This design was run with modified .lib files in place of the original ASAP7 PDK's. Gate delays, capacitances and power were changed (see the excerpt below), so these are not the results of the original ASAP7. The PDK's .lef, .gds and wire RC files are unchanged.

**src/rtl/mem_arbiter.sv**
```systemverilog
// Two-port memory arbiter: a core port and a loader/DMA port share one
// synchronous-read memory. Each access takes IDLE -> ACCESS -> RESPOND, and
// ties between the two ports are broken by alternating grants.
module mem_arbiter #(
    parameter int ADDR_W = 32,
    parameter int DATA_W = 32
) (
    input  logic              clk,
    input  logic              reset,
    // core request/response port
    input  logic              cpu_req,
    input  logic              cpu_we,
    input  logic [ADDR_W-1:0] cpu_addr,
    input  logic [DATA_W-1:0] cpu_wdata,
    output logic [DATA_W-1:0] cpu_rdata,
    output logic              cpu_ready,
    // loader/DMA request/response port
    input  logic              dma_req,
    input  logic              dma_we,
    input  logic [ADDR_W-1:0] dma_addr,
    input  logic [DATA_W-1:0] dma_wdata,
    output logic [DATA_W-1:0] dma_rdata,
    output logic              dma_ready,
    // memory port
    output logic              mem_en,
    output logic              mem_we,
    output logic [ADDR_W-1:0] mem_addr,
    output logic [DATA_W-1:0] mem_wdata,
    input  logic [DATA_W-1:0] mem_rdata,
    output logic              busy
);

    localparam logic [1:0] IDLE    = 2'd0;
    localparam logic [1:0] ACCESS  = 2'd1;
    localparam logic [1:0] RESPOND = 2'd2;

    localparam logic OWN_CPU = 1'b0;
    localparam logic OWN_DMA = 1'b1;

    logic [1:0]        state_q, state_d;
    logic              owner_q, owner_d;
    logic              we_q, we_d;
    logic [ADDR_W-1:0] addr_q, addr_d;
    logic [DATA_W-1:0] wdata_q, wdata_d;
    logic              last_grant_q, last_grant_d;

    logic              grant;
    logic              in_access;
    logic              in_respond;
    logic [DATA_W-1:0] resp_data;

    // Next-state logic: arbitrate in IDLE and capture the winning request so
    // later changes on the request ports cannot disturb the access.
    always_comb begin
        state_d      = state_q;
        owner_d      = owner_q;
        we_d         = we_q;
        addr_d       = addr_q;
        wdata_d      = wdata_q;
        last_grant_d = last_grant_q;
        grant        = OWN_CPU;
        case (state_q)
            IDLE: begin
                if (cpu_req || dma_req) begin
                    // On a tie the port that did not win last time goes first.
                    if (cpu_req && dma_req) begin
                        grant = ~last_grant_q;
                    end else begin
                        grant = dma_req ? OWN_DMA : OWN_CPU;
                    end
                    owner_d      = grant;
                    last_grant_d = grant;
                    we_d         = (grant == OWN_DMA) ? dma_we    : cpu_we;
                    addr_d       = (grant == OWN_DMA) ? dma_addr  : cpu_addr;
                    wdata_d      = (grant == OWN_DMA) ? dma_wdata : cpu_wdata;
                    state_d      = ACCESS;
                end
            end
            ACCESS:  state_d = RESPOND;
            RESPOND: state_d = IDLE;
            default: state_d = IDLE;
        endcase
    end

    // State and latched-request registers; reset favours the core on the first tie.
    always_ff @(posedge clk or posedge reset) begin
        if (reset) begin
            state_q      <= IDLE;
            owner_q      <= OWN_CPU;
            we_q         <= 1'b0;
            addr_q       <= '0;
            wdata_q      <= '0;
            last_grant_q <= OWN_DMA;
        end else begin
            state_q      <= state_d;
            owner_q      <= owner_d;
            we_q         <= we_d;
            addr_q       <= addr_d;
            wdata_q      <= wdata_d;
            last_grant_q <= last_grant_d;
        end
    end

    // Outputs decode straight from the state register, so an asynchronous
    // reset silences the memory strobes and ready pulses immediately.
    always_comb begin
        in_access  = (state_q == ACCESS);
        in_respond = (state_q == RESPOND);
        resp_data  = we_q ? '0 : mem_rdata;

        mem_en     = in_access;
        mem_we     = in_access & we_q;
        mem_addr   = in_access ? addr_q  : '0;
        mem_wdata  = in_access ? wdata_q : '0;

        cpu_ready  = in_respond & (owner_q == OWN_CPU);
        dma_ready  = in_respond & (owner_q == OWN_DMA);
        cpu_rdata  = cpu_ready ? resp_data : '0;
        dma_rdata  = dma_ready ? resp_data : '0;

        busy       = (state_q != IDLE);
    end

endmodule

```
**config.mk**
```make
export PLATFORM = asap7
export DESIGN_NAME = mem_arbiter
export DESIGN_NICKNAME = d
export VERILOG_FILES = /design/src/rtl/mem_arbiter.sv
export SDC_FILE = /design/constraint.sdc
export NUM_CORES = 1
export LEC_CHECK = 0
export CORE_MARGIN = 1
export CORE_UTILIZATION = 40
export CORNER = TC
export DETAILED_ROUTE_END_ITERATION = 8
export DONT_BUFFER_PORTS = 1
export GPL_TIMING_DRIVEN = 0
export PLACE_DENSITY = 0.64
export REMOVE_ABC_BUFFERS = 1
export SKIP_CTS_REPAIR_TIMING = 1
export SLEW_MARGIN = 5
export SYNTH_ARGS = -nofsm -noshare
export SYNTH_HDL_FRONTEND = slang
export SYNTH_SLANG_ARGS = --single-unit
export TC_NLDM_LIB_FILES = /design/modified/asap7sc7p5t_AO_RVT_TT_nldm_211120.lib /design/modified/asap7sc7p5t_INVBUF_RVT_TT_nldm_220122.lib /design/modified/asap7sc7p5t_OA_RVT_TT_nldm_211120.lib /design/modified/asap7sc7p5t_SIMPLE_RVT_TT_nldm_211120.lib /design/modified/asap7sc7p5t_SEQ_RVT_TT_nldm_220123.lib
```
**constraint.sdc**
```tcl
# times in ps, capacitances in fF
create_clock -name clk -period 362 [get_ports clk]
set_input_delay 18.1 -clock clk [delete_from_list [all_inputs] [get_ports clk]]
set_output_delay 18.1 -clock clk [all_outputs]
set_load 0.5 [all_outputs]
```
**asap7_excerpts/config.mk**
```make
# From asap7/config.mk (excerpt)
# The design's config.mk overrides what is set with ?=.
export DONT_USE_CELLS          = *x1p*_ASAP7* *xp*_ASAP7*
export DONT_USE_CELLS          += SDF* ICG*
export IO_PLACER_H             ?= M4
export IO_PLACER_V             ?= M5
export PLACE_DENSITY ?= 0.60
export MIN_ROUTING_LAYER       ?= M2
export MIN_CLK_ROUTING_LAYER   ?= M4
export MAX_ROUTING_LAYER       ?= M7
```
**asap7_excerpts/tech.lef**
```lef
# From asap7/lef/asap7_tech_1x_201209.lef (excerpt)
LAYER M1
  TYPE ROUTING ;
  DIRECTION VERTICAL ;
  PITCH 0.036 ;
  WIDTH 0.018 ;
END M1
LAYER M2
  TYPE ROUTING ;
  DIRECTION HORIZONTAL ;
  WIDTH 0.018 ;
  PITCH 0.045 0.036 ;
END M2
LAYER M3
  TYPE ROUTING ;
  DIRECTION VERTICAL ;
  PITCH 0.036 ;
  WIDTH 0.018 ;
END M3
LAYER M4
  TYPE ROUTING ;
  DIRECTION HORIZONTAL ;
  PITCH 0.048 ;
  WIDTH 0.024 ;
END M4
LAYER M5
  TYPE ROUTING ;
  DIRECTION VERTICAL ;
  PITCH 0.048 ;
  WIDTH 0.024 ;
END M5
LAYER M6
  TYPE ROUTING ;
  DIRECTION HORIZONTAL ;
  PITCH 0.064 ;
  WIDTH 0.032 ;
END M6
LAYER M7
  TYPE ROUTING ;
  DIRECTION VERTICAL ;
  PITCH 0.064 ;
  WIDTH 0.032 ;
  TYPE ROUTING ;
  DIRECTION VERTICAL ;
END M7
# From asap7/lef/asap7sc7p5t_28_R_1x_220121a.lef (excerpt)
SITE asap7sc7p5t
  CLASS CORE ;
  SIZE 0.054 BY 0.270 ;
END asap7sc7p5t
```
**asap7_excerpts/setRC.tcl**
```tcl
# From asap7/setRC.tcl (excerpt)
# kohm/um and fF/um, for estimates until the routed wires are extracted.
set_layer_rc -layer M2 -resistance 4.62311E-02 -capacitance 1.84542E-01
set_layer_rc -layer M3 -resistance 3.63251E-02 -capacitance 1.53955E-01
set_layer_rc -layer M4 -resistance 2.03083E-02 -capacitance 1.89434E-01
set_layer_rc -layer M5 -resistance 1.93005E-02 -capacitance 1.71593E-01
set_layer_rc -layer M6 -resistance 1.18619E-02 -capacitance 1.76146E-01
set_layer_rc -layer M7 -resistance 1.25311E-02 -capacitance 1.47030E-01
set_wire_rc -signal -resistance 3.23151E-02 -capacitance 1.73323E-01
set_wire_rc -clock -resistance 5.13971E-02 -capacitance 1.44549E-01
```
**asap7_excerpts/modified/cells.lib**
```liberty
/* Modified .lib (not the original ASAP7 values) */
/* Excerpt of the modified library that the flow read. It holds, for a selection of cell families,
   the type with the most instances after synthesis of the first run. Some cells of the worst setup
   path after layout of the first run are included. Some of that path's arcs have their delay table,
   with only the index points near the path's slews and loads. Of an arc's conditions, only those
   that set its delay on the path are kept. Further tables are examples, with their first few index
   points only. All files have the units and conditions of the first. Other cells, attributes and
   tables are omitted. */
/* /design/modified/asap7sc7p5t_AO_RVT_TT_nldm_211120.lib (modified) */
library (asap7sc7p5t_AO_RVT_TT_nldm_211120) {
  delay_model : table_lookup;
  capacitive_load_unit (1,ff);
  leakage_power_unit : "1pW";
  time_unit : "1ps";
  voltage_unit : "1V";
  nom_voltage : 0.7;
  lu_table_template (delay_template_7x7_x1) {
    variable_1 : input_net_transition;
    variable_2 : total_output_net_capacitance;
  }
  power_lut_template (power_template_7x7_x1) {
    variable_1 : input_transition_time;
    variable_2 : total_output_net_capacitance;
  }
  cell (AOI22x1_ASAP7_75t_R) {
    area : 0.1458;
    leakage_power () {
      value : 359.738;
    }
    pin (Y) {
      direction : output;
      function : "(!A1 * !B1) + (!A1 * !B2) + (!A2 * !B1) + (!A2 * !B2)";
      timing () {
        related_pin : "B2";
        timing_sense : negative_unate;
        timing_type : combinational;
        when : "(!A1 * A2 * B1)";
        cell_rise (delay_template_7x7_x1) {
          index_1 ("10, 20");
          index_2 ("0.72, 1.44");
          values ( \
            "10.9856, 13.383", \
            "13.0191, 15.4802" \
          );
        }
      }
      internal_power () {
        related_pin : "B2";
        when : "(!A1 * !A2 * B1)";
        rise_power (power_template_7x7_x1) {
          index_1 ("5, 10");
          index_2 ("0.72, 1.44");
          values ( \
            "0.387498, 0.391154", \
            "0.380042, 0.384566" \
          );
        }
      }
    }
    pin (A1) {
      direction : input;
      capacitance : 1.30693;
    }
    pin (A2) {
      direction : input;
      capacitance : 1.47067;
    }
    pin (B1) {
      direction : input;
      capacitance : 1.1925;
    }
    pin (B2) {
      direction : input;
      capacitance : 1.36805;
    }
  }
}
/* /design/modified/asap7sc7p5t_INVBUF_RVT_TT_nldm_220122.lib (modified) */
library (asap7sc7p5t_INVBUF_RVT_TT_nldm_211120) {
  lu_table_template (delay_template_7x7_x1) {
    variable_1 : input_net_transition;
    variable_2 : total_output_net_capacitance;
  }
  cell (BUFx2_ASAP7_75t_R) {
    area : 0.0729;
    leakage_power () {
      value : 233.288;
    }
    pin (Y) {
      direction : output;
      function : "A";
      timing () {
        related_pin : "A";
        timing_sense : positive_unate;
        timing_type : combinational;
        cell_rise (delay_template_7x7_x1) {
          index_1 ("20, 40");
          index_2 ("1.44, 2.88");
          values ( \
            "26.2051, 30.1077", \
            "32.6023, 36.6272" \
          );
        }
      }
    }
    pin (A) {
      direction : input;
      capacitance : 0.614421;
    }
  }
  cell (INVx1_ASAP7_75t_R) {
    area : 0.04374;
    leakage_power () {
      value : 135.059;
    }
    pin (Y) {
      direction : output;
      function : "!A";
      timing () {
        related_pin : "A";
        timing_sense : negative_unate;
        timing_type : combinational;
        cell_rise (delay_template_7x7_x1) {
          index_1 ("5, 10, 20");
          index_2 ("0.72, 1.44");
          values ( \
            "6.07829, 8.6603", \
            "7.65544, 10.222", \
            "10.202, 13.4364" \
          );
        }
      }
    }
    pin (A) {
      direction : input;
      capacitance : 0.632327;
    }
  }
}
/* /design/modified/asap7sc7p5t_OA_RVT_TT_nldm_211120.lib (modified) */
library (asap7sc7p5t_OA_RVT_TT_nldm_211120) {
  lu_table_template (delay_template_7x7_x1) {
    variable_1 : input_net_transition;
    variable_2 : total_output_net_capacitance;
  }
  cell (OAI21x1_ASAP7_75t_R) {
    area : 0.11664;
    leakage_power () {
      value : 320.795;
    }
    pin (Y) {
      direction : output;
      function : "(!A1 * !A2) + (!B)";
      timing () {
        related_pin : "B";
        timing_sense : negative_unate;
        timing_type : combinational;
        when : "(!A1 * A2)";
        cell_rise (delay_template_7x7_x1) {
          index_1 ("5, 10, 20");
          index_2 ("2.88, 5.76, 11.52");
          values ( \
            "11.1864, 17.4682, 29.8851", \
            "13.1125, 19.4141, 31.9253", \
            "17.1594, 23.479, 35.983" \
          );
        }
      }
    }
    pin (A1) {
      direction : input;
      capacitance : 1.3905;
    }
    pin (A2) {
      direction : input;
      capacitance : 1.19062;
    }
    pin (B) {
      direction : input;
      capacitance : 1.56336;
    }
  }
}
/* /design/modified/asap7sc7p5t_SIMPLE_RVT_TT_nldm_211120.lib (modified) */
library (asap7sc7p5t_SIMPLE_RVT_TT_nldm_211120) {
  lu_table_template (delay_template_7x7_x1) {
    variable_1 : input_net_transition;
    variable_2 : total_output_net_capacitance;
  }
  power_lut_template (power_template_7x7_x1) {
    variable_1 : input_transition_time;
    variable_2 : total_output_net_capacitance;
  }
  cell (AND2x2_ASAP7_75t_R) {
    area : 0.08748;
    pin (Y) {
      direction : output;
      function : "(A * B)";
      timing () {
        related_pin : "B";
        timing_sense : positive_unate;
        timing_type : combinational;
        cell_fall (delay_template_7x7_x1) {
          index_1 ("40, 80");
          index_2 ("1.44, 2.88");
          values ( \
            "27.1327, 29.9475", \
            "35.1398, 38.1386" \
          );
        }
      }
    }
    pin (A) {
      direction : input;
      capacitance : 0.550992;
    }
    pin (B) {
      direction : input;
      capacitance : 0.600007;
    }
  }
  cell (AND3x1_ASAP7_75t_R) {
    area : 0.08748;
    leakage_power () {
      value : 193.459;
    }
    pin (Y) {
      direction : output;
      function : "(A * B * C)";
      internal_power () {
        related_pin : "C";
        rise_power (power_template_7x7_x1) {
          index_1 ("5, 10, 20");
          index_2 ("0.72, 1.44, 2.88");
          values ( \
            "0.0769198, 0.0802752, 0.0838816", \
            "0.0743904, 0.077592, 0.08122", \
            "0.0706614, 0.0735662, 0.0753683" \
          );
        }
      }
    }
    pin (A) {
      direction : input;
      capacitance : 0.672321;
    }
    pin (B) {
      direction : input;
      capacitance : 0.630437;
    }
    pin (C) {
      direction : input;
      capacitance : 0.629611;
    }
  }
  cell (NAND2x1_ASAP7_75t_R) {
    area : 0.08748;
    leakage_power () {
      value : 120.431;
    }
    pin (Y) {
      direction : output;
      function : "(!A) + (!B)";
      timing () {
        related_pin : "A";
        timing_sense : negative_unate;
        timing_type : combinational;
        cell_rise (delay_template_7x7_x1) {
          index_1 ("5, 10, 20");
          index_2 ("0.72, 1.44, 2.88");
          values ( \
            "11.1035, 14.2752, 20.4614", \
            "12.939, 16.2148, 22.3803", \
            "16.8532, 20.0673, 26.3093" \
          );
        }
      }
    }
    pin (A) {
      direction : input;
      capacitance : 0.901067;
    }
    pin (B) {
      direction : input;
      capacitance : 0.901201;
    }
  }
  cell (NOR2x1_ASAP7_75t_R) {
    area : 0.08748;
    leakage_power () {
      value : 184.641;
    }
    pin (Y) {
      direction : output;
      function : "(!A * !B)";
      timing () {
        related_pin : "A";
        timing_sense : negative_unate;
        timing_type : combinational;
        cell_rise (delay_template_7x7_x1) {
          index_1 ("5, 10, 20");
          index_2 ("0.72, 1.44, 2.88");
          values ( \
            "12.2499, 15.953, 23.2483", \
            "14.2345, 17.9669, 25.3", \
            "17.3855, 21.5386, 28.9111" \
          );
        }
      }
    }
    pin (A) {
      direction : input;
      capacitance : 1.33181;
    }
    pin (B) {
      direction : input;
      capacitance : 1.35285;
    }
  }
  cell (OR2x2_ASAP7_75t_R) {
    area : 0.08748;
    leakage_power () {
      value : 376.967;
    }
    pin (Y) {
      direction : output;
      function : "(A) + (B)";
      timing () {
        related_pin : "A";
        timing_sense : positive_unate;
        timing_type : combinational;
        cell_rise (delay_template_7x7_x1) {
          index_1 ("5, 10, 20");
          index_2 ("1.44, 2.88");
          values ( \
            "19.0639, 22.5401", \
            "20.8816, 24.3742", \
            "24.3513, 27.7988" \
          );
        }
      }
    }
    pin (A) {
      direction : input;
      capacitance : 0.597926;
    }
    pin (B) {
      direction : input;
      capacitance : 0.614502;
    }
  }
  cell (TIEHIx1_ASAP7_75t_R) {
    area : 0.04374;
    leakage_power () {
      value : 2.35868;
    }
    pin (H) {
      direction : output;
      function : "1";
    }
  }
}
/* /design/modified/asap7sc7p5t_SEQ_RVT_TT_nldm_220123.lib (modified) */
library (asap7sc7p5t_SEQ_RVT_TT_nldm_220123) {
  lu_table_template (delay_template_7x7) {
    variable_1 : input_net_transition;
    variable_2 : total_output_net_capacitance;
  }
  power_lut_template (passive_power_template_7x1) {
    variable_1 : input_transition_time;
  }
  cell (DFFASRHQNx1_ASAP7_75t_R) {
    area : 0.37908;
    leakage_power () {
      value : 412.634;
    }
    pin (QN) {
      direction : output;
      function : "IQN";
      timing () {
        related_pin : "CLK";
        timing_sense : non_unate;
        timing_type : rising_edge;
        cell_fall (delay_template_7x7) {
          index_1 ("10, 20, 40, 80");
          index_2 ("2.88, 5.76");
          values ( \
            "79.2872, 94.7307", \
            "83.1521, 98.5984", \
            "89.67, 105.121", \
            "99.1239, 114.579" \
          );
        }
      }
    }
    pin (CLK) {
      direction : input;
      capacitance : 0.573995;
      internal_power () {
        when : "(!D * !RESETN * !SETN * !QN)";
        rise_power (passive_power_template_7x1) {
          index_1 ("5, 10, 20");
          values ( \
            "0.224292, 0.221851, 0.217752" \
          );
        }
      }
    }
    pin (D) {
      direction : input;
      capacitance : 0.696482;
    }
    pin (RESETN) {
      direction : input;
      capacitance : 0.91734;
    }
    pin (SETN) {
      direction : input;
      capacitance : 1.33852;
    }
    ff (IQN,IQNN) {
      clear : "!SETN";
      clocked_on : "CLK";
      next_state : "!D";
      preset : "!RESETN";
    }
  }
}
```
(results with the modified .lib)
Cells and area after synthesis of the first run, for the excerpt's cell types
Cells by type: DFFASRHQNx1 (count 69, area of all instances 26.157 sq um); AND3x1 (count 66, area of all instances 5.774 sq um); AOI22x1 (count 65, area of all instances 9.477 sq um); NAND2x1 (count 65, area of all instances 5.686 sq um); NOR2x1 (count 35, area of all instances 3.062 sq um); BUFx2 (count 22, area of all instances 1.604 sq um); INVx1 (count 9, area of all instances 0.394 sq um); OAI21x1 (count 2, area of all instances 0.233 sq um); AND2x2 (count 2, area of all instances 0.175 sq um); OR2x2 (count 1, area of all instances 0.087 sq um); TIEHIx1 (count 1, area of all instances 0.044 sq um); types not in the excerpt (8) (count 126, area of all instances 16.286 sq um); total (count 463, area of all instances 68.978 sq um).

Worst setup path after layout of the first run, arc by arc
Loads are pin plus wire capacitance. Wire resistance can move a delay away from a plain table lookup.

Path kind: register to register. Launch clock arrival: 78.6 ps.

Arc by arc: DFFASRHQNx1 (pins CLK->QN, edge in and out rise->fall, wire delay to the input 0.0 ps, slew at the input 30.0 ps, load capacitance 3.64 fF, arc delay 90.3 ps, arrival at the output 168.9 ps); AND2x2 (pins B->Y, edge in and out fall->fall, wire delay to the input 0.3 ps, slew at the input 50.9 ps, load capacitance 2.67 fF, arc delay 31.7 ps, arrival at the output 200.9 ps); OAI21x1 (pins B->Y, edge in and out fall->rise, wire delay to the input 0.2 ps, slew at the input 13.4 ps, load capacitance 3.03 fF, arc delay 14.7 ps, arrival at the output 215.8 ps); BUFx10 (pins A->Y, edge in and out rise->rise, wire delay to the input 0.4 ps, slew at the input 37.4 ps, load capacitance 38.35 fF, arc delay 46.4 ps, arrival at the output 262.5 ps); BUFx3 (pins A->Y, edge in and out rise->rise, wire delay to the input 5.7 ps, slew at the input 58.3 ps, load capacitance 1.43 fF, arc delay 34.0 ps, arrival at the output 302.2 ps); BUFx6f (pins A->Y, edge in and out rise->rise, wire delay to the input 0.1 ps, slew at the input 12.3 ps, load capacitance 14.02 fF, arc delay 29.2 ps, arrival at the output 331.5 ps); AOI21x1 (pins B->Y, edge in and out rise->fall, wire delay to the input 1.4 ps, slew at the input 31.3 ps, load capacitance 0.83 fF, arc delay 10.8 ps, arrival at the output 343.7 ps); BUFx2 (pins A->Y, edge in and out fall->fall, wire delay to the input 0.1 ps, slew at the input 22.1 ps, load capacitance 1.49 fF, arc delay 29.0 ps, arrival at the output 372.8 ps); AOI22x1 (pins B2->Y, edge in and out fall->rise, wire delay to the input 0.1 ps, slew at the input 11.8 ps, load capacitance 0.74 fF, arc delay 11.4 ps, arrival at the output 384.4 ps); BUFx2 (pins A->Y, edge in and out rise->rise, wire delay to the input 0.1 ps, slew at the input 22.5 ps, load capacitance 0.80 fF, arc delay 25.2 ps, arrival at the output 409.7 ps).

Arrival: 409.7 ps. Data required time: 424.5 ps. Slack: 14.8 ps.

(results with the modified .lib)
==> results of run 1 <==
## Yosys cell counts (all sizes together)
cell / n / area, um^2
AND3: 66 / 5.77
OA21: 1 / 0.102
INV: 9 / 0.394
OAI21: 2 / 0.233
BUF: 50 / 5.66
AOI21: 65 / 7.58
NOR2: 65 / 7.44
DFFASRHQN: 69 / 26.2
AND2: 2 / 0.175
AOI22: 65 / 9.48
NAND2: 65 / 5.69
TIEHI: 1 / 0.0437
OR2: 1 / 0.0875
AO21: 2 / 0.175
## per-layer routing
| metal | vias to the layer above | part of all wire [%] |
|---|---|---|
| M3 | 472 | 47 |
| M7 | - | 0 |
| M4 | 136 | 17 |
| M2 | 2866 | 30 |
| M5 | 0 | 6.5 |
| M6 | 0 | 0 |
| M1 | 1933 | - |
## critical path, cell delays in order (launching register included)
cell and delay, ps:
DFFASRHQNx1_ASAP7_75t_R 90, AND2x2_ASAP7_75t_R 32, OAI21x1_ASAP7_75t_R 15, BUFx10_ASAP7_75t_R 46, BUFx3_ASAP7_75t_R 34, BUFx6f_ASAP7_75t_R 29
AOI21x1_ASAP7_75t_R 11, BUFx2_ASAP7_75t_R 29, AOI22x1_ASAP7_75t_R 11, BUFx2_ASAP7_75t_R 25
## final cells by class
type                       count  area share, %
tap                           96           3.19
multi-input combinational    334           42.0
sequential                    69           29.8
clock buffer                  10           1.13
tie                           69           3.44
timing repair buffer         173           19.3
inverter                       9          0.466
clock inverter                 6          0.632
## worst max-delay path by stage
| stage | startpoint | endpoint | slack, ps |
|---|---|---|---|
| floorplan | cpu_req | last_grant_q | -625 |
| global placement | cpu_req | wdata_q[26] | -737 |
| detailed placement | state_q[0] | addr_q[1] | -70 |
| CTS | state_q[1] | mem_addr[19] | -89 |
| global route | state_q[1] | dma_rdata[8] | 3 |
| finish | state_q[0] | wdata_q[1] | 15 |
## sequential cells by signal, indices dropped and copies added (netlist names)
name          flops
state_q           2
we_q              1
wdata_q          32
addr_q           32
owner_q           1
last_grant_q      1
## through the flow
step	instances	area, um^2
after floorplan	481	66.3
after global placement	577	69.1
after detailed placement	620	76.9
after CTS	636	78.4
after global routing	766	87.7
final	766	87.7
## power by group
group	internal, mW	switching [mW]
registers	0.342	0.156
logic	0.331	0.577
clock network	0.0409	0.102
## cells by family (layout without fill, tap and decap cells)
logic type	after synthesis	in the layout	synth area share (%)
buffers and inverters	59	198	8.77
AOI/OAI and AO/OA	135	135	25.5
and+or+nand+nor	199	199	27.8
other	1	69	0.0634
DFF	69	69	37.9
==> out/results.md, run 1 <==
| Quantity | This run |
|:---|:---|
| Reg2reg start | state_q[0] |
| Critical path class | flip-flop to flip-flop |
| Mapped Area | 69.0 um^2 |
| Post-Syn Area per Cell | 0.149 um^2 |
| Maximum vdd drop | 0.00365 V |
| Clock transition at the registers of the reported paths | 32 ps |
| Worst hold start | cpu_addr[27] |
| Maximum buffer depth of the clock tree | 2 |
| Unrepaired setup endpoints after global routing | false |
| Startpoint class of the critical path | flip-flop |
| Root buffer selected by CTS | BUFx4_ASAP7_75t_R |
| P&R area growth vs syn | 27.1% |
| DR pass1 iterations | 4 |
| #FFs+latches synth | 69 |
| Detailed-routed wire length on M3 | 855 um |
| Element type at the critical path end | flip-flop |
| Depth of the worst register-to-register path | 9 |
| Final-report max-slew violation count | 0 |
| PnR Total Power | 1.55 mW |
| M4 global-route usage | 7.09% |
| Total detailed-routing wirelength | 1830 um |
| Number of hold violations in the final report | 65 |
| Routing usage on M2 | 16.6% |
| Reg area | 26.2 um^2 |
| Placer's final routability congestion estimate | 0.543 |
| Largest fanout on the critical path | 25 |
| Die extent in y | 15.1 um |
| Initial core utilization | 40.7% |
| Full die area | 229 um^2 |
| Failing checks | negative hold slack |
| Final critical-path setup slack | 14.8 ps |
| Multi-input combinational cell area | 36.8 um^2 |
| Fraction of final layout cells sized beyond drive strength 1 | 33.4% |
| Netlist cell types | 19 |
| Total power density per cell area | 17700 nW/um^2 |
| Shortest period the worst path allows | 347 ps |
| Number of warnings printed during yosys synthesis | 1 |
| Clock Latency Late Sink | 79 ps |
| Post-route fraction of the period consumed by the critical path | 95.9% |
| Final HPWL DP | 1430 um |
| Wl on M2 | 545 um |
| Vias in the first global route | 4762 |
| Drt initial violations | 125 |
| Number of levels the H-tree was split into | 3 |
| Routed vias/inst | 7.06 |
| Instance count of the mapped netlist | 463 |
| Maximum Capacitance Violations | 0 |
| Number of nets in the finished design | 831 |
| CTS buffer count | 9 |
| Worst Hold Slack | -64.0 ps |
| TritonCTS sink count | 69 |
| Most congested layer reported by global routing | M2 |
| CTS tree | built |
| Max Clk Rate | 2880 MHz |
| Count of nets left with antenna violations after detail routing | 0 |
| Leading cell types in the layout, fill and taps excluded | BUFx2_ASAP7_75t_R, DFFASRHQNx1_ASAP7_75t_R, TIEHIx1_ASAP7_75t_R |
| Final core area utilization | 51.8% |
| Worst Hold Endpoint | addr_q[27] |
| Leakage dissipation | 108 nW |
| GR Layer Usage M3 | 16.3% |
| Total via count in the routed design | 5407 |
| Width of the chip | 15.1 um |
| Seq/Total Area, Yosys | 37.9% |
| Routed len/inst | 2.39 um |
| Cell depth of the worst min-delay path | 2 |
| Result of the run | finished, violations left |
| Layout Skew | 4.40 ps |
| Register-to-register setup slack | 15 ps |
| Required time at the endpoint of the critical path | 425 ps |
| Transition time at the pin with the least slew margin | 200 ps |
| Area of the core | 169 um^2 |
| Largest net degree at the start of global routing | 34 |
| Gr usage total | 9.01% |
| Kind of path behind the tightest hold check | input port to flip-flop |
| Number of fillers in the final layout | 779 |
| Num ports | 299 |
| Rel. slew slack | 37.4% |
| Worst setup timing slack at the placement stage | -70.3 ps |
| Wire length of the first global-routing pass | 2600 um |
| Worst endpoint data arrival time | 410 ps |
| Final setup fails | 0 |
| Port Buf Inserts | 0 |
| Global-route congestion overflow total | 0 |
| Reg-to-Reg End | wdata_q[1] |
| Total M4 wirelength after detailed routing | 312 um |
| Post-Route Setup TNS | 0 ps |
| Row count | 48 |
| Antenna diode instance count | 0 |
| Number of design rule violations left after detail routing | 0 |
| Commonest non-fill, non-tap cell in the layout | BUFx2_ASAP7_75t_R |
Power figures use the tool's default switching activity.
==> inputs of run 2 (changes only) <==
Settings changed: BUFFER_PORTS_ARGS set to -buffer_cell BUFx4_ASAP7_75t_R, DONT_BUFFER_PORTS 1 to unset, GPL_TIMING_DRIVEN 0 to unset, PLACE_DENSITY 0.64 to 0.8.
(results with the modified .lib)
==> run 2 against run 1 <==
The flow finishes with violations (negative hold slack, negative setup slack). Sequential power grew 4.6%. Final cell count grew 42%. Total power grew 18%. Clock-buffer cell count shrank 1. Wire length grew 19%. Sequential share of layout area shrank 8.0 points. First-iteration DRC count grew 1.6%. Critical endpoint is now mem_wdata[30]. Largest power group unchanged.
==> out/results.md, run 2 (synthesized netlist as in run 1, its figures left out) <==
| Quantity | This run | vs previous |
|:---|:---|:---|
| Routed vias/inst | 6.34 | -10% |
| Layout Skew | 4.51 ps | +0.104 ps |
| Gr usage total | 10.1% | +1.1 points |
| Result of the run | finished, violations left |  |
| Count of nets left with antenna violations after detail routing | 0 | unchanged |
| TritonCTS sink count | 69 | unchanged |
| Final Cell Area | 120 um^2 | +36% |
| Worst hold start | dma_wdata[9] |  |
| Total power density per cell area | 15300 nW/um^2 | -13% |
| Final HPWL DP | 1510 um | +5.5% |
| Element type at the critical path end | output port |  |
| Row count | 48 | unchanged |
| Area of the core | 169 um^2 | unchanged |
| Failing checks | negative hold slack, negative setup slack |  |
| Worst Hold Slack | -34.1 ps | +30.0 ps |
| Shortest period the worst path allows | 368 ps | +20.4 ps |
| Unrepaired setup endpoints after global routing | true |  |
| Final-report max-slew violation count | 0 | unchanged |
| Maximum Capacitance Violations | 0 | unchanged |
| Rel. slew slack | 38.4% | +1.1 points |
| Number of levels the H-tree was split into | 3 | unchanged |
| Reg2reg start | state_q[0] |  |
| Max Clk Rate | 2720 MHz | -5.5% |
| Final critical-path setup slack | -5.60 ps | -20.4 ps |
| Routed len/inst | 1.99 um | -17% |
| Final setup fails | 6 | +6 |
| Port Buf Inserts | 298 | +298 |
| Register-to-register setup slack | 22 ps | +7 ps |
| Initial core utilization | 40.7% | unchanged |
| Area post-placement | 102 um^2 | +33% |
| Placer's final routability congestion estimate | 0.569 | +4.7% |
| Worst Hold Endpoint | wdata_q[9] |  |
| Antenna diode instance count | 0 | unchanged |
| Total internal power | 0.892 mW | +25% |
| CTS buffer count | 9 | unchanged |
| Full die area | 229 um^2 | unchanged |
| Switching power of the nets | 0.937 mW | +12% |
| Clock transition at the registers of the reported paths | 32 ps | about the same |
| Number of design rule violations left after detail routing | 0 | unchanged |
| Largest net degree at the start of global routing | 69 | +100% |
| Part of the power in combinational logic | 63.8% | +5.2 points |
| P&R area growth vs syn | 73.4% |  |
| Total via count in the routed design | 6918 | +28% |
| Transition time at the pin with the least slew margin | 197 ps | -3.49 ps |
| Final core area utilization | 70.6% | +19 points |
| Number of fillers in the final layout | 781 | +0.26% |
| Number of hold violations in the final report | 102 | +57% |
| Vias in the first global route | 6018 | +26% |
| Total detailed-routing wirelength | 2180 um | +19% |
| Number of nets in the finished design | 1157 | +39% |
| Switching share of power | 51.2% | -2.7 points |
| Depth of the worst register-to-register path | 6 | -3 |
| Leading cell types in the layout, fill and taps excluded | BUFx4_ASAP7_75t_R, BUFx2_ASAP7_75t_R, DFFASRHQNx1_ASAP7_75t_R, TIEHIx1_ASAP7_75t_R |  |
| Worst endpoint data arrival time | 350 ps | -60 ps |
| Worst setup timing slack at the placement stage | 82.2 ps | +152 ps |
| Kind of path behind the tightest hold check | input port to flip-flop |  |
| Clk network pwr share | 7.8% | -1.5 points |
| Drt initial violations | 127 | +1.6% |
| Reg-to-Reg End | wdata_q[20] |  |
| Maximum vdd drop | 0.00602 V | +65% |
| Required time at the endpoint of the critical path | 344 ps | -81 ps |
| Global-route congestion overflow total | 0 | unchanged |
| CTS tree | built |  |
| Cell depth of the worst min-delay path | 3 | +1 |
| Clock Latency Late Sink | 78 ps | about the same |
| Leakage dissipation | 186 nW | +72% |
| Die extent in y | 15.1 um | unchanged |
| Fraction of final layout cells sized beyond drive strength 1 | 57.5% | +24 points |
| Wire length of the first global-routing pass | 2980 um | +15% |
| Num ports | 299 | unchanged |
| Maximum buffer depth of the clock tree | 2 | unchanged |
| Critical path class | flip-flop to output port |  |
| Commonest non-fill, non-tap cell in the layout | BUFx4_ASAP7_75t_R |  |
| DR pass1 iterations | 4 | unchanged |
| Post-route fraction of the period consumed by the critical path | 102% | +5.6 points |
| Post-Route Setup TNS | -23.5 ps | -23.5 ps |
| Largest registers | addr_q (32), wdata_q (32), state_q (2) |  |
| Largest fanout on the critical path | 27 | +8.0% |
| Startpoint class of the critical path | flip-flop |  |
| Root buffer selected by CTS | BUFx4_ASAP7_75t_R |  |
| Proportion of power drawn by flip-flops and latches | 28.5% | -3.6 points |
| Width of the chip | 15.1 um | unchanged |
==> run 2: cell count changes in the layout (fill, tap and decap cells not counted), sizes merged <==
cell  change
BUF     +325
==> run 2: layout make-up <==
cell class	count	area, um^2	area share (%)
repair buffers	499	47.6	39.8
multi-input cells	334	38.1	31.8
flip-flops and latches	69	26.2	21.9
tie cells	69	3.02	2.52
well taps	96	2.80	2.34
clock buffers	9	0.919	0.768
clock inverters	6	0.569	0.475
inverters	9	0.423	0.354
==> run 2: critical path, cell delays in order, from the launching register on <==
cell,delay [ps]
DFFASRHQNx1_ASAP7_75t_R,87
OR2x6_ASAP7_75t_R,35
BUFx24_ASAP7_75t_R,33
NOR2x2_ASAP7_75t_R,41
BUFx4f_ASAP7_75t_R,32
==> run 2: power by group through the flow <==
stage                     sequential (mW)  combinational (mW)  clock [mW]
after detailed placement            0.505               0.945           0
after global routing                0.528                1.22       0.149
after floorplan                     0.514               0.666           0
after CTS                           0.499               0.945       0.142
final                               0.521                1.17       0.142
after global placement              0.505               0.926           0
==> run 2: per-layer routing <==
| layer | share of wire, % | wire [um] | vias to the layer above | track usage (%) |
|---|---|---|---|---|
| M3 | 49 | 1060 | 531 | 18.6 |
| M7 | 0 | 0 | - | 0 |
| M6 | 0 | 0 | 0 | 0 |
| M1 | - | - | 2584 | - |
| M4 | 14 | 309 | 142 | 6.60 |
| M5 | 6.3 | 136 | 0 | 5.03 |
| M2 | 31 | 669 | 3661 | 19.7 |
==> run 2: metrics by stage <==
stage | power, mW | cells | hold slack (ps)
floorplan | 1.18 | 481 | 23.7
global placement | 1.43 | 888 | 53.1
detailed placement | 1.45 | 888 | 53.7
CTS | 1.59 | 903 | -38.8
global route | 1.89 | 1091 | -37.8
finish | 1.83 | 1091 | -34.1
==> run 2: worst max-delay path by stage <==
stage | start | to | cells past startpoint
6_report | state_q[0] | mem_wdata[30] | 4
2_1_floorplan | cpu_req | last_grant_q | 4
4_1_cts | state_q[1] | mem_wdata[27] | 5
5_1_grt | state_q[0] | mem_wdata[30] | 4
3_3_place_gp | state_q[0] | last_grant_q | 6
3_5_place_dp | state_q[0] | addr_q[13] | 5
==> inputs of run 3 (changes only) <==
Settings changed: GPL_TIMING_DRIVEN set to 0, PLACE_DENSITY 0.8 to 0.82.
Clock period 362 ps to 330 ps, I/O delays scaled along.
(results with the modified .lib)
==> run 3 against run 2 <==
The run still ends with negative hold slack, negative setup slack unresolved. First-iteration DRC count is 22% lower. Sequential power is 10% higher. Critical endpoint is now mem_addr[6]. Non-clock buffer count is 91 higher.
==> out/results.md, run 3 (synthesized netlist as in run 1, its figures left out) <==
| Quantity | This run | vs previous |
|:---|:---|:---|
| Result of the run | finished, violations left |  |
| Failing checks | negative hold slack, negative setup slack |  |
| Drt initial violations | 99 | -22% |
| Final critical-path setup slack | -28.5 ps | -22.9 ps |
| Leakage dissipation | 226 nW | +22% |
| Root buffer selected by CTS | BUFx4_ASAP7_75t_R |  |
| Gr usage total | 10.5% | +0.40 points |
| Part of the power in combinational logic | 68.1% | +4.3 points |
| DR pass1 iterations | 4 | unchanged |
| Worst Hold Slack | -36.1 ps | -2.04 ps |
| Startpoint class of the critical path | flip-flop |  |
| Full die area | 229 um^2 | unchanged |
| Depth of the worst register-to-register path | 8 | +2 |
| Maximum vdd drop | 0.00583 V | -3.1% |
| CTS buffer count | 9 | unchanged |
| Max Clk Rate | 2790 MHz |  |
| Count of nets left with antenna violations after detail routing | 0 | unchanged |
| Largest net degree at the start of global routing | 34 | -51% |
| Global-route congestion overflow total | 0 | unchanged |
| Commonest non-fill, non-tap cell in the layout | BUFx4_ASAP7_75t_R |  |
| Delay-heaviest family, CP | buffers and inverters |  |
| Post-Route Setup TNS | -2416 ps | -2392 ps |
| Maximum Capacitance Violations | 0 | unchanged |
| Final core area utilization | 79.0% | +8.4 points |
| Crit-path max cell delay | 88 ps | about the same |
| Total detailed-routing wirelength | 2540 um | +17% |
| Worst endpoint data arrival time | 342 ps | -7 ps |
| Routed vias/inst | 6.29 | -0.74% |
| Rel. slew slack | 65.0% | +27 points |
| Clk network pwr share | 7.0% | -0.8 points |
| Switching power of the nets | 1.14 mW | +22% |
| Switching share of power | 49.4% | -1.8 points |
| Die extent in y | 15.1 um | unchanged |
| Width of the chip | 15.1 um | unchanged |
| Number of nets in the finished design | 1248 | +7.9% |
| Vias in the first global route | 6040 | +0.37% |
| Number of design rule violations left after detail routing | 0 | unchanged |
| Number of logic stages on the critical path including buffering | 6 | +2 |
| Placer's final routability congestion estimate | 0.556 | -2.3% |
| Initial core utilization | 40.7% | unchanged |
| TritonCTS sink count | 69 | unchanged |
| Total internal power | 1.17 mW | +31% |
| Buffer and inverter count on the worst path | 4 | +2 |
| Number of levels the H-tree was split into | 3 | unchanged |
| Cell depth of the worst min-delay path | 3 | unchanged |
| Total power density per cell area | 17300 nW/um^2 | +13% |
| Shortest period the worst path allows | 359 ps |  |
| Antenna diode instance count | 0 | unchanged |
| CTS tree | built |  |
| Largest fanout on the critical path | 6 | -78% |
| Worst-path cell with the longest stage delay | DFFASRHQNx1_ASAP7_75t_R |  |
| Maximum buffer depth of the clock tree | 2 | unchanged |
| PnR Total Power | 2.32 mW | +27% |
| Clock Latency Late Sink | 79 ps | about the same |
| Wire length of the first global-routing pass | 3070 um | +3.1% |
| Multi-input combinational cell area | 38.6 um^2 | +1.4% |
| Layout Skew | 3.91 ps | -0.596 ps |
| Final Cell Area | 134 um^2 | +12% |
| Final HPWL DP | 1660 um | +10% |
| Routed len/inst | 2.15 um | +7.6% |
| Largest registers | addr_q (32), wdata_q (32), state_q (2) |  |
| Fraction of final layout cells sized beyond drive strength 1 | 62.0% | +4.5 points |
| Clock transition at the registers of the reported paths | 33 ps | about the same |
| Kind of path behind the tightest hold check | input port to flip-flop |  |
| Worst setup timing slack at the placement stage | -73.1 ps | -155 ps |
| Reg area | 26.2 um^2 | unchanged |
| Total via count in the routed design | 7446 | +7.6% |
| Area post-placement | 107 um^2 | +5.0% |
| Row count | 48 | unchanged |
| P&R area growth vs syn | 94.0% |  |
| Num ports | 299 | unchanged |
| Element type at the critical path end | output port |  |
| Critical path class | flip-flop to output port |  |
| Port Buf Inserts | 298 | unchanged |
| Number of fillers in the final layout | 656 | -16% |
| Area of the core | 169 um^2 | unchanged |
| Final setup fails | 123 | +117 |
| Number of hold violations in the final report | 55 | -46% |
| Post-route fraction of the period consumed by the critical path | 109% |  |
| Series of cell instances along the critical path | OR2x6 -> BUFx12f -> BUFx16f -> BUFx3 -> NOR2x1 -> BUFx4 |  |
| Leading cell types in the layout, fill and taps excluded | BUFx4_ASAP7_75t_R, BUFx2_ASAP7_75t_R, BUFx6f_ASAP7_75t_R |  |
| Proportion of power drawn by flip-flops and latches | 24.8% | -3.7 points |
| Unrepaired setup endpoints after global routing | true |  |
| Required time at the endpoint of the critical path | 314 ps | -30 ps |
| Transition time at the pin with the least slew margin | 112 ps | -85.1 ps |
| Final-report max-slew violation count | 0 | unchanged |
-- run 3: per-layer routing --
layer  GRT usage [%]  routed length, um  vias up  part of all wire, %
M7                 0                  0        -                    0
M6                 0                  0        0                    0
M5              4.89                160        0                  6.3
M4              6.25                317      153                   12
M3              19.8               1310      614                   52
M2              20.7                748     3912                   29
M1                 -                  -     2767                    -
-- run 3: worst paths after layout --
path | startpoint | end | slack (ps)
setup / recovery | state_q[0] | mem_addr[6] | -29
hold / removal | cpu_addr[23] | addr_q[23] | -36
setup reg to reg | state_q[0] | addr_q[21] | 9
hold reg to reg | wdata_q[28] | wdata_q[28] | 67
max in group asynchronous | reset | last_grant_q | 218
min in group asynchronous | reset | wdata_q[2] | 22
-- run 3: worst reg2reg max path, stage by stage (launching register included) --
cell and delay, ps:
DFFASRHQNx1_ASAP7_75t_R 88, AND2x2_ASAP7_75t_R 33, OAI21x1_ASAP7_75t_R 21, BUFx6f_ASAP7_75t_R 39
BUFx12f_ASAP7_75t_R 33, BUFx12f_ASAP7_75t_R 34, BUFx12f_ASAP7_75t_R 27, AOI21x1_ASAP7_75t_R 13
AOI22x1_ASAP7_75t_R 14
-- run 3: area by class of cell --
cell class	count	share of cell area, %
clock buffer	12	0.915
clock inverter	4	0.240
inverter	9	0.316
multi-input combinational	334	28.8
sequential	69	19.5
tap	96	2.09
tie	69	2.26
timing repair buffer	590	45.8
-- run 3: metrics by stage --
step / hold slack, ps / std cells
2_1_floorplan: 22.1 / 481
3_3_place_gp: 51.5 / 875
3_5_place_dp: 26.3 / 917
4_1_cts: -66.7 / 933
5_1_grt: -41.1 / 1183
6_report: -36.1 / 1183
-- run 3: power groups by stage --
stage	clock network, mW	logic [mW]	registers, mW
after global placement	0	0.819	0.536
after floorplan	0	0.690	0.563
after detailed placement	0	1.14	0.555
final	0.162	1.58	0.575
after global routing	0.170	1.64	0.581
after CTS	0.159	1.14	0.547
